<file path="src/rtl/execute_pipe.sv">
// Pipelined execute stage: ALU, branch/jump resolution, registered EX/MEM output with handshake.
// Define EXECUTE_MULT_EN to add the iterative multiplier with HI/LO and the MUL state.
module execute_pipe #(
    parameter int unsigned DATA_W    = 32,
    parameter int unsigned MUL_STEPS = DATA_W
) (
    input  logic              i_clk,
    input  logic              i_rst,
    input  logic              i_valid,
    output logic              o_ready,
    input  logic [DATA_W-1:0] i_pc,
    input  logic [25:0]       i_imm,
    input  logic [DATA_W-1:0] i_op1,
    input  logic [DATA_W-1:0] i_op2,
    input  logic              i_ALUSrc,
    input  logic [1:0]        i_ALUop,
    input  logic              i_extOp,
    input  logic              i_jump,
    input  logic              i_beq,
    input  logic              i_bne,
    input  logic              i_mult,
    input  logic              i_mfhi,
    input  logic              i_mflo,
    input  logic              i_flush,
    input  logic              i_ready,
    output logic              o_valid,
    output logic [DATA_W-1:0] o_ALUres,
    output logic [DATA_W-1:0] o_op2,
    output logic [DATA_W-1:0] o_nextPC,
    output logic              o_pcsrc,
    output logic              o_busy
);

    localparam logic [DATA_W-1:0] PcStep = DATA_W'(4);

    logic [15:0]       imm16;
    logic [DATA_W-1:0] ext_imm, alu_b, alu_res, res_sel;
    logic [DATA_W-1:0] pc4, branch_tgt, jump_tgt, next_pc;
    logic              zero, pcsrc;
    logic              idle, accept, accept_alu, mul_done;
    logic [DATA_W-1:0] mul_lo;

    logic              valid_q, pcsrc_q;
    logic [DATA_W-1:0] alures_q, op2_q, nextpc_q;

    assign imm16   = i_imm[15:0];
    assign ext_imm = i_extOp ? {{(DATA_W-16){imm16[15]}}, imm16} : {{(DATA_W-16){1'b0}}, imm16};
    assign alu_b   = i_ALUSrc ? ext_imm : i_op2;

    always_comb begin
        alu_res = '0;
        case (i_ALUop)
            2'b00: alu_res = i_op1 + alu_b;
            2'b01: alu_res = i_op1 - alu_b;
            2'b11: alu_res = i_op1 | alu_b;
            default: begin
                case (i_imm[5:0])
                    6'b100000: alu_res = i_op1 + alu_b;
                    6'b100010: alu_res = i_op1 - alu_b;
                    6'b100100: alu_res = i_op1 & alu_b;
                    6'b100101: alu_res = i_op1 | alu_b;
                    6'b100111: alu_res = ~(i_op1 | alu_b);
                    6'b101010: alu_res = {{(DATA_W-1){1'b0}}, $signed(i_op1) < $signed(alu_b)};
                    default:   alu_res = '0;
                endcase
            end
        endcase
    end

    // zero is taken from the raw ALU result, before HI/LO substitution
    assign zero       = (alu_res == '0);
    assign pc4        = i_pc + PcStep;
    assign branch_tgt = pc4 + {{(DATA_W-18){imm16[15]}}, imm16, 2'b00};
    assign jump_tgt   = {pc4[DATA_W-1:28], i_imm, 2'b00};
    assign pcsrc      = i_jump | (i_beq & zero) | (i_bne & ~zero);
    assign next_pc    = i_jump ? jump_tgt : branch_tgt;

    assign o_ready = idle & (~valid_q | i_ready);
    assign accept  = i_valid & o_ready & ~i_flush;

`ifdef EXECUTE_MULT_EN
    localparam int unsigned CntW = (MUL_STEPS > 1) ? $clog2(MUL_STEPS) : 1;

    typedef enum logic {StIdle, StMul} state_e;
    state_e state_q, state_d;

    logic [2*DATA_W-1:0] mcand_q, acc_q, acc_step;
    logic [DATA_W-1:0]   mplr_q, hi_q, lo_q;
    logic [CntW-1:0]     cnt_q;
    logic                mul_start, mul_last;

    assign idle       = (state_q == StIdle);
    assign o_busy     = (state_q == StMul);
    assign mul_start  = accept & i_mult;
    assign accept_alu = accept & ~i_mult;
    assign mul_last   = (state_q == StMul) && (cnt_q == CntW'(MUL_STEPS - 1));
    assign mul_done   = mul_last & ~i_flush;
    assign acc_step   = acc_q + (mplr_q[0] ? mcand_q : '0);
    assign mul_lo     = acc_step[DATA_W-1:0];
    assign res_sel    = i_mfhi ? hi_q : (i_mflo ? lo_q : alu_res);

    always_comb begin
        state_d = state_q;
        case (state_q)
            StIdle:  if (mul_start) state_d = StMul;
            StMul:   if (i_flush || mul_last) state_d = StIdle;
            default: state_d = StIdle;
        endcase
    end

    always_ff @(posedge i_clk) begin
        if (i_rst) begin
            state_q <= StIdle;
            mcand_q <= '0;
            mplr_q  <= '0;
            acc_q   <= '0;
            cnt_q   <= '0;
            hi_q    <= '0;
            lo_q    <= '0;
        end else begin
            state_q <= state_d;
            if (mul_start) begin
                mcand_q <= {{DATA_W{1'b0}}, i_op1};
                mplr_q  <= i_op2;
                acc_q   <= '0;
                cnt_q   <= '0;
            end else if (state_q == StMul && !i_flush) begin
                acc_q   <= acc_step;
                mcand_q <= mcand_q << 1;
                mplr_q  <= mplr_q >> 1;
                cnt_q   <= cnt_q + 1'b1;
                if (mul_last) {hi_q, lo_q} <= acc_step;
            end
        end
    end
`else
    logic unused_mult;

    assign unused_mult = i_mult;
    assign idle        = 1'b1;
    assign o_busy      = 1'b0;
    assign accept_alu  = accept;
    assign mul_done    = 1'b0;
    assign mul_lo      = '0;
    assign res_sel     = (i_mfhi | i_mflo) ? '0 : alu_res;
`endif

    always_ff @(posedge i_clk) begin
        if (i_rst) begin
            valid_q  <= 1'b0;
            pcsrc_q  <= 1'b0;
            alures_q <= '0;
            op2_q    <= '0;
            nextpc_q <= '0;
        end else if (i_flush) begin
            valid_q <= 1'b0;
            pcsrc_q <= 1'b0;
        end else if (accept_alu) begin
            valid_q  <= 1'b1;
            pcsrc_q  <= pcsrc;
            alures_q <= res_sel;
            op2_q    <= i_op2;
            nextpc_q <= next_pc;
        end else if (mul_done) begin
            valid_q  <= 1'b1;
            pcsrc_q  <= 1'b0;
            alures_q <= mul_lo;
        end else if (i_ready) begin
            valid_q <= 1'b0;
        end
    end

    assign o_valid  = valid_q;
    assign o_pcsrc  = pcsrc_q;
    assign o_ALUres = alures_q;
    assign o_op2    = op2_q;
    assign o_nextPC = nextpc_q;

endmodule
</file>
<file path="config.mk">
export PLATFORM = ihp-sg13g2
export DESIGN_NAME = execute_pipe
export DESIGN_NICKNAME = d
export VERILOG_FILES = /design/src/rtl/execute_pipe.sv
export SDC_FILE = /design/constraint.sdc
export NUM_CORES = 1
export LEC_CHECK = 0
export ABC_AREA = 1
export BUFFER_PORTS_ARGS = -buffer_cell sg13g2_buf_2
export CORE_ASPECT_RATIO = 0.6
export CORE_MARGIN = 35
export CORE_UTILIZATION = 40
export DETAILED_ROUTE_END_ITERATION = 8
export PLACE_DENSITY = 0.7
export SETUP_SLACK_MARGIN = 0.05
export SLEW_MARGIN = 30
export SYNTH_ARGS = -nofsm -noshare
export SYNTH_HDL_FRONTEND = slang
export SYNTH_SLANG_ARGS = --single-unit
export TNS_END_PERCENT = 5
</file>
<file path="constraint.sdc">
create_clock -name i_clk -period 5.01 [get_ports i_clk]
set_input_delay 1.002 -clock i_clk [delete_from_list [all_inputs] [get_ports i_clk]]
set_output_delay 1.002 -clock i_clk [all_outputs]
set_load 0.02 [all_outputs]
</file>
==> out/results.txt, run 1 <==
Switching power = 641 µW
Kind of critical path = in2reg
DP Area = 0.0204 mm²
Slew @ Worst Pin = 0.875 ns
Maxcap violations = 0
Avg WL per Cell = 26.5 µm
Total gr overflow = 0
Fin util = 0.494
Most frequent cell after synthesis = nand2_1
Post-Syn Instances = 1,586
Logic pwr share = 0.226
Yosys reg bits = 98
Gpl congestion = 0.590
Fillers = 2,726
Crit Path Max Fanout = 8
Vias in the first global route = 11,400
CTS root buf = buf_8
# rows = 42
Share of post-route cells with drive strength above 1 = 0.194
Top-Level Pins = 237
Pint = 1790 µW
Pre-CTS setup slack = 0.125 ns
Initial antenna violation count = 0
CP startpoint kind = primary input
Setup TNS = 0 ns
YS warnings = 1
# diodes = 0
P_leak = 1.44 µW
Mapped Area = 0.0176 mm²
DIE AREA = 0.0792 mm²
Die Y = 232 µm
Post-DRT Antenna Nets = 0
Core Region = 0.0430 mm²
Clock Tree Buf Depth = 2
Number of buffers created by CTS = 17
Final Cycle Share = 0.914
Net count, final = 2,094
Hold Slack = 0.287 ns
Post-detailed-routing wire length = 52.2 mm
All-Layer GR Usage = 0.0835
Seq/Total Area, Yosys = 0.273
DP HPWL = 45.2 mm
Sequential share of power = 0.459
Design Area, Final = 0.0212 mm²
Setup crit end kind = register
Clock power frac = 0.315
Critical Path RT = 5.20 ns
Largest net degree at the start of global routing = 17
H-Tree Depth = 4
Final setup violation count = 0
Skew-Pair Late Insertion Delay = 0.31 ns
Tap Count = 0
Max Freq = 218 MHz
CP arrival = 4.77 ns
Crit path top cell by count = nand2_2
Status = complete, but fails checks
Switching Fraction = 0.264
Reg clk slew, reported paths = 0.03 ns
Initial drt markers = 550
First-pass GRT wire length = 76.9 mm
Via count = 11,100
Starting density of the core = 0.409
Number of I/O port buffers = 234
Top cells by area, synth = dfrbpq_1 27%, nand2_1 12%, a21oi_1 10%, inv_1 7.1%, o21ai_1 6.9%
Drc violations = 0
Final min period = 4.58 ns
Worst path max stage delay = 0.18 ns
TritonCTS Sinks = 98
Maximum vdd drop = 0.00971 V
Syn-to-layout area delta = 20.7%
Hold Fails Final Rpt = 0
Final worst slack = 0.432 ns
Final Slew Violations = 0
Slew headroom = 0.651
Die Wd = 341 µm
Area of the multi-input gates = 0.0108 mm²
RSZ-0062 raised after global routing = false
Prevailing post-synth register cell = dfrbpq_1
Synth top cells by count = 280 x nand2_1, 228 x inv_1, 193 x a21oi_1, 140 x nor2_1, 133 x o21ai_1
Yosys top cell area share = 0.273
Worst Hold Class = reg2reg
FF/Latch Area = 0.00480 mm²
Worst-case clock skew = 0.00555 ns
Hold_buf cts = 0
Netlist cell types = 38
Cell accounting for the most synthesized area = dfrbpq_1
Drt first pass iters = 5
PwrDens = 114 mW/mm²
Synthesized area per cell = 11.1 µm²
TritonCTS clock tree = built
Violated checks = max-fanout violations
Max-fanout violation count = 1
CP max stage cell = buf_1
Drt via density = 5.64
[metrics by stage]
step | instances | power (µW)
CTS | 1968 | 2440
floorplan | 1683 | 1500
global route | 1969 | 2540
finish | 1969 | 2430
detailed placement | 1937 | 1670
global placement | 1937 | 1650
[cell type report]
type / instances / area share
multi-input cells: 1186 / 0.510
clock buffers: 17 / 0.0353
tie cells: 99 / 0.0338
repair buffers: 322 / 0.130
inverters: 233 / 0.0608
clock inverters: 14 / 0.00359
flip-flops and latches: 98 / 0.226
[cell families (layout without fill, tap and decap cells)]
family,count (synthesis),count (layout),share of synthesized area
other,2,99,0.000825
DFF,98,98,0.273
buffers and inverters,300,586,0.111
and+or+nand+nor,753,753,0.365
xor gates and xnor gates,67,67,0.0553
AOI/OAI and AO/OA,366,366,0.196
[timing repair]
action,in CTS,in global routing
setup endpoints to repair,0,1
resized for setup,0,1
setup buffers,0,1
[state kept, by name, summed over array words and instances (netlist names)]
signal / count
o_pcsrc: 1
o_nextPC: 32
o_op2: 32
o_ALUres: 32
o_valid: 1
[layout by cell type (no fill, tap or decap), drive strengths merged]
cell type	synthesis	routed
a22oi	23	23
nor2b	26	26
buf	67	339
tiehi	1	98
nand2b	25	25
tielo	1	1
a221oi	11	11
xnor2	54	54
nand3b	11	11
nand4	5	5
nand3	119	119
a21oi	195	195
nand2	367	367
or4	1	1
a21o	4	4
nor2	164	164
and2	12	12
nor3	13	13
inv	233	247
xor2	13	13
o21ai	133	133
dfrbpq	98	98
nor4	4	4
and3	6	6
[worst max-delay path, delay by kind of cell]
family	cells	cell delay, ns
buf+inv	5	0.71
simple gates	40	2.96
compound gates	1	0.09
[metal layers]
layer | GRT usage | up-vias | wire length [µm]
Metal1 | - | 5825 | -
Metal5 | 0 | - | 27
Metal2 | 0.187 | 5002 | 25500
Metal4 | 0.000158 | 4 | 1460
Metal3 | 0.150 | 280 | 25200
[final timing paths]
| path | depth (start not counted) | endpoint | startpoint | slack, ns |
|---|---|---|---|---|
| max | 46 | o_pcsrc$_SDFFE_PP0P_ | i_ALUSrc | 0.43 |
| min | 2 | o_op2[31]$_SDFFE_PP0P_ | o_op2[31]$_SDFFE_PP0P_ | 0.29 |
| max reg2reg | 8 | o_ALUres[5]$_SDFFE_PP0P_ | o_valid$_SDFFE_PP0P_ | 2.85 |
| min reg2reg | 2 | o_op2[31]$_SDFFE_PP0P_ | o_op2[31]$_SDFFE_PP0P_ | 0.29 |
[power groups by stage]
stage	registers [µW]	clock network, µW	logic [µW]
after floorplan	1150	0	352
after global placement	1120	0	527
after detailed placement	1130	0	541
after CTS	1120	782	544
after global routing	1120	809	610
final	1120	766	548
(Power assumes the default switching activity.)
==> inputs of run 2 (changes only) <==
PLACE_DENSITY = 0.59   (was 0.7)
==> out/results.txt, run 2 (synthesized netlist as in run 1, its figures left out) <==
Status = complete, but fails checks
Violated checks = max-fanout violations
Net count, final = 2,095 (+0.048%)
Post-DRT Antenna Nets = 0 (unchanged)
Reg clk slew, reported paths = 0.03 ns (about the same)
DIE AREA = 0.0792 mm² (unchanged)
P_leak = 1.43 µW (-0.59%)
Clock Tree Buf Depth = 2 (unchanged)
Syn-to-layout area delta = 20.7% (about the same)
Die Y = 232 µm (unchanged)
Drt first pass iters = 5 (unchanged)
Uppermost layer routed = Metal5
DP HPWL = 44.2 mm (-2.3%)
Number of buffers created by CTS = 17 (unchanged)
Die Wd = 341 µm (unchanged)
# diodes = 0 (unchanged)
All-Layer GR Usage = 0.0825 (-0.00103)
Drt via density = 5.44 (-3.6%)
Final min period = 4.55 ns (-0.0328 ns)
Max-fanout violation count = 1 (unchanged)
Path depth of the worst reg2reg path = 11 (+3)
Kind of critical path = in2reg
Hold Fails Final Rpt = 0 (unchanged)
Final setup violation count = 0 (unchanged)
Hold_buf cts = 0 (unchanged)
Starting density of the core = 0.409 (unchanged)
Share of post-route cells with drive strength above 1 = 0.195 (+0.000917)
Commonest non-fill, non-tap cell in the layout = nand2_1
Initial drt markers = 424 (-23%)
Drc violations = 0 (unchanged)
Non-Filler Instances = 1,970 (+0.051%)
TritonCTS clock tree = built
Final worst slack = 0.465 ns (+0.0328 ns)
# rows = 42 (unchanged)
Crit path top cell by count = nand2_2
Maximum vdd drop = 0.00759 V (-22%)
R2r startpoint = o_valid$_SDFFE_PP0P_
Hold depth = 2 (unchanged)
Top-Level Pins = 237 (unchanged)
Skew-Pair Late Insertion Delay = 0.31 ns (about the same)
CP max stage cell = a21oi_1
CP startpoint kind = primary input
# placed instances = 1,939 (+0.10%)
Pre-CTS setup slack = 0.110 ns (-0.0154 ns)
Setup crit end kind = register
Number of I/O port buffers = 234 (unchanged)
Wl on Metal2 = 25.1 mm (-1.5%)
First-pass GRT wire length = 75.7 mm (-1.6%)
Final Cycle Share = 0.907 (-0.00655)
PwrDens = 114 mW/mm² (-0.40%)
Metal3 wire len = 25.1 mm (-0.61%)
RSZ-0062 raised after global routing = false
Metal4 WL post-DR = 657 µm (-55%)
Worst path max stage delay = 0.19 ns (about the same)
Gpl congestion = 0.590 (+0.10%)
Critical Path RT = 5.21 ns (about the same)
Setup TNS = 0 ns (unchanged)
Reg-to-reg critical path endpoint = o_ALUres[5]$_SDFFE_PP0P_
Most frequent cells in the layout = 280 x nand2_1, 242 x inv_1, 237 x buf_2
TritonCTS Sinks = 98 (unchanged)
Initial antenna violation count = 0 (unchanged)
Post-detailed-routing wire length = 50.9 mm (-2.6%)
CP arrival = 4.75 ns (-0.02 ns)
Slew headroom = 0.849 (+0.198)
H-Tree Depth = 4 (unchanged)
Max Freq = 220 MHz (+0.72%)
Hold Slack = 0.286 ns (-0.000221 ns)
Largest net degree at the start of global routing = 17 (unchanged)
Hold EP = o_op2[21]$_SDFFE_PP0P_
Hold path start = o_op2[21]$_SDFFE_PP0P_
Fin util = 0.494 (about the same)
CTS root buf = buf_8
Reg2Reg Setup Slack = 3.01 ns (+0.16 ns)
Tap Count = 0 (unchanged)
Maxcap violations = 0 (unchanged)
Vias in the first global route = 11,300 (-0.99%)
Total gr overflow = 0 (unchanged)
Worst-case clock skew = 0.00658 ns (+0.00103 ns)
Via count = 10,700 (-3.6%)
Crit Path Max Fanout = 8 (unchanged)
Core Region = 0.0430 mm² (unchanged)
Slew @ Worst Pin = 0.378 ns (-0.497 ns)
Final Slew Violations = 0 (unchanged)
Worst Hold Class = reg2reg
Avg WL per Cell = 25.8 µm (-2.6%)
==> run 2: cell count changes in the layout (fill, tap and decap cells not counted), sizes merged <==
cell,before,now
buf,339,340
==> run 2: worst max-delay path by stage <==
| stage | start | end | slack, ns | depth (start not counted) |
|---|---|---|---|---|
| floorplan | i_pc[3] | o_nextPC[31]$_SDFFE_PP0P_ | 0.91 | 45 |
| global placement | i_ALUSrc | o_pcsrc$_SDFFE_PP0P_ | 0.18 | 46 |
| detailed placement | i_ALUSrc | o_pcsrc$_SDFFE_PP0P_ | 0.11 | 46 |
| CTS | i_ALUSrc | o_pcsrc$_SDFFE_PP0P_ | 0.46 | 46 |
| global route | i_ALUSrc | o_pcsrc$_SDFFE_PP0P_ | 0.06 | 55 |
| finish | i_ALUSrc | o_pcsrc$_SDFFE_PP0P_ | 0.46 | 55 |
==> run 2: cell type report <==
cell class,count,area [µm²]
Multi-Input combinational cell,1186,10800
Clock buffer,17,749
Sequential cell,98,4800
Tie cell,99,719
Inverter,233,1290
Fill cell,2770,21700
Timing Repair Buffer,323,2770
Clock inverter,14,76.2
==> run 2: metal layers <==
metal / vias up / global-route usage
Metal1: 5830 / -
Metal2: 4744 / 0.180
Metal3: 139 / 0.152
Metal4: 2 / 0.000421
Metal5: - / 0
==> run 2: report_power, final <==
| group | internal (µW) | switching (µW) | total, µW |
|---|---|---|---|
| registers | 1100 | 11.3 | 1120 |
| logic | 196 | 348 | 544 |
| clock network | 488 | 273 | 762 |
| total | 1790 | 632 | 2420 |
==> run 2: metrics by stage <==
stage | cell area [µm²] | power [µW]
after floorplan | 18300 | 1500
after global placement | 20400 | 1660
after detailed placement | 20400 | 1670
after CTS | 21200 | 2440
after global routing | 21200 | 2530
final | 21200 | 2420
==> run 2: timing repair <==
action	CTS	global route
setup buffers	0	0
resized for setup	0	1
hold endpoints to repair	0	0
endpoints found under the setup margin	0	1
==> run 2: critical path, delay by kind of cell <==
kind            cells  cell delay [ns]
compound gates      3             0.31
buf+inv             7             0.65
simple gates       45             2.79
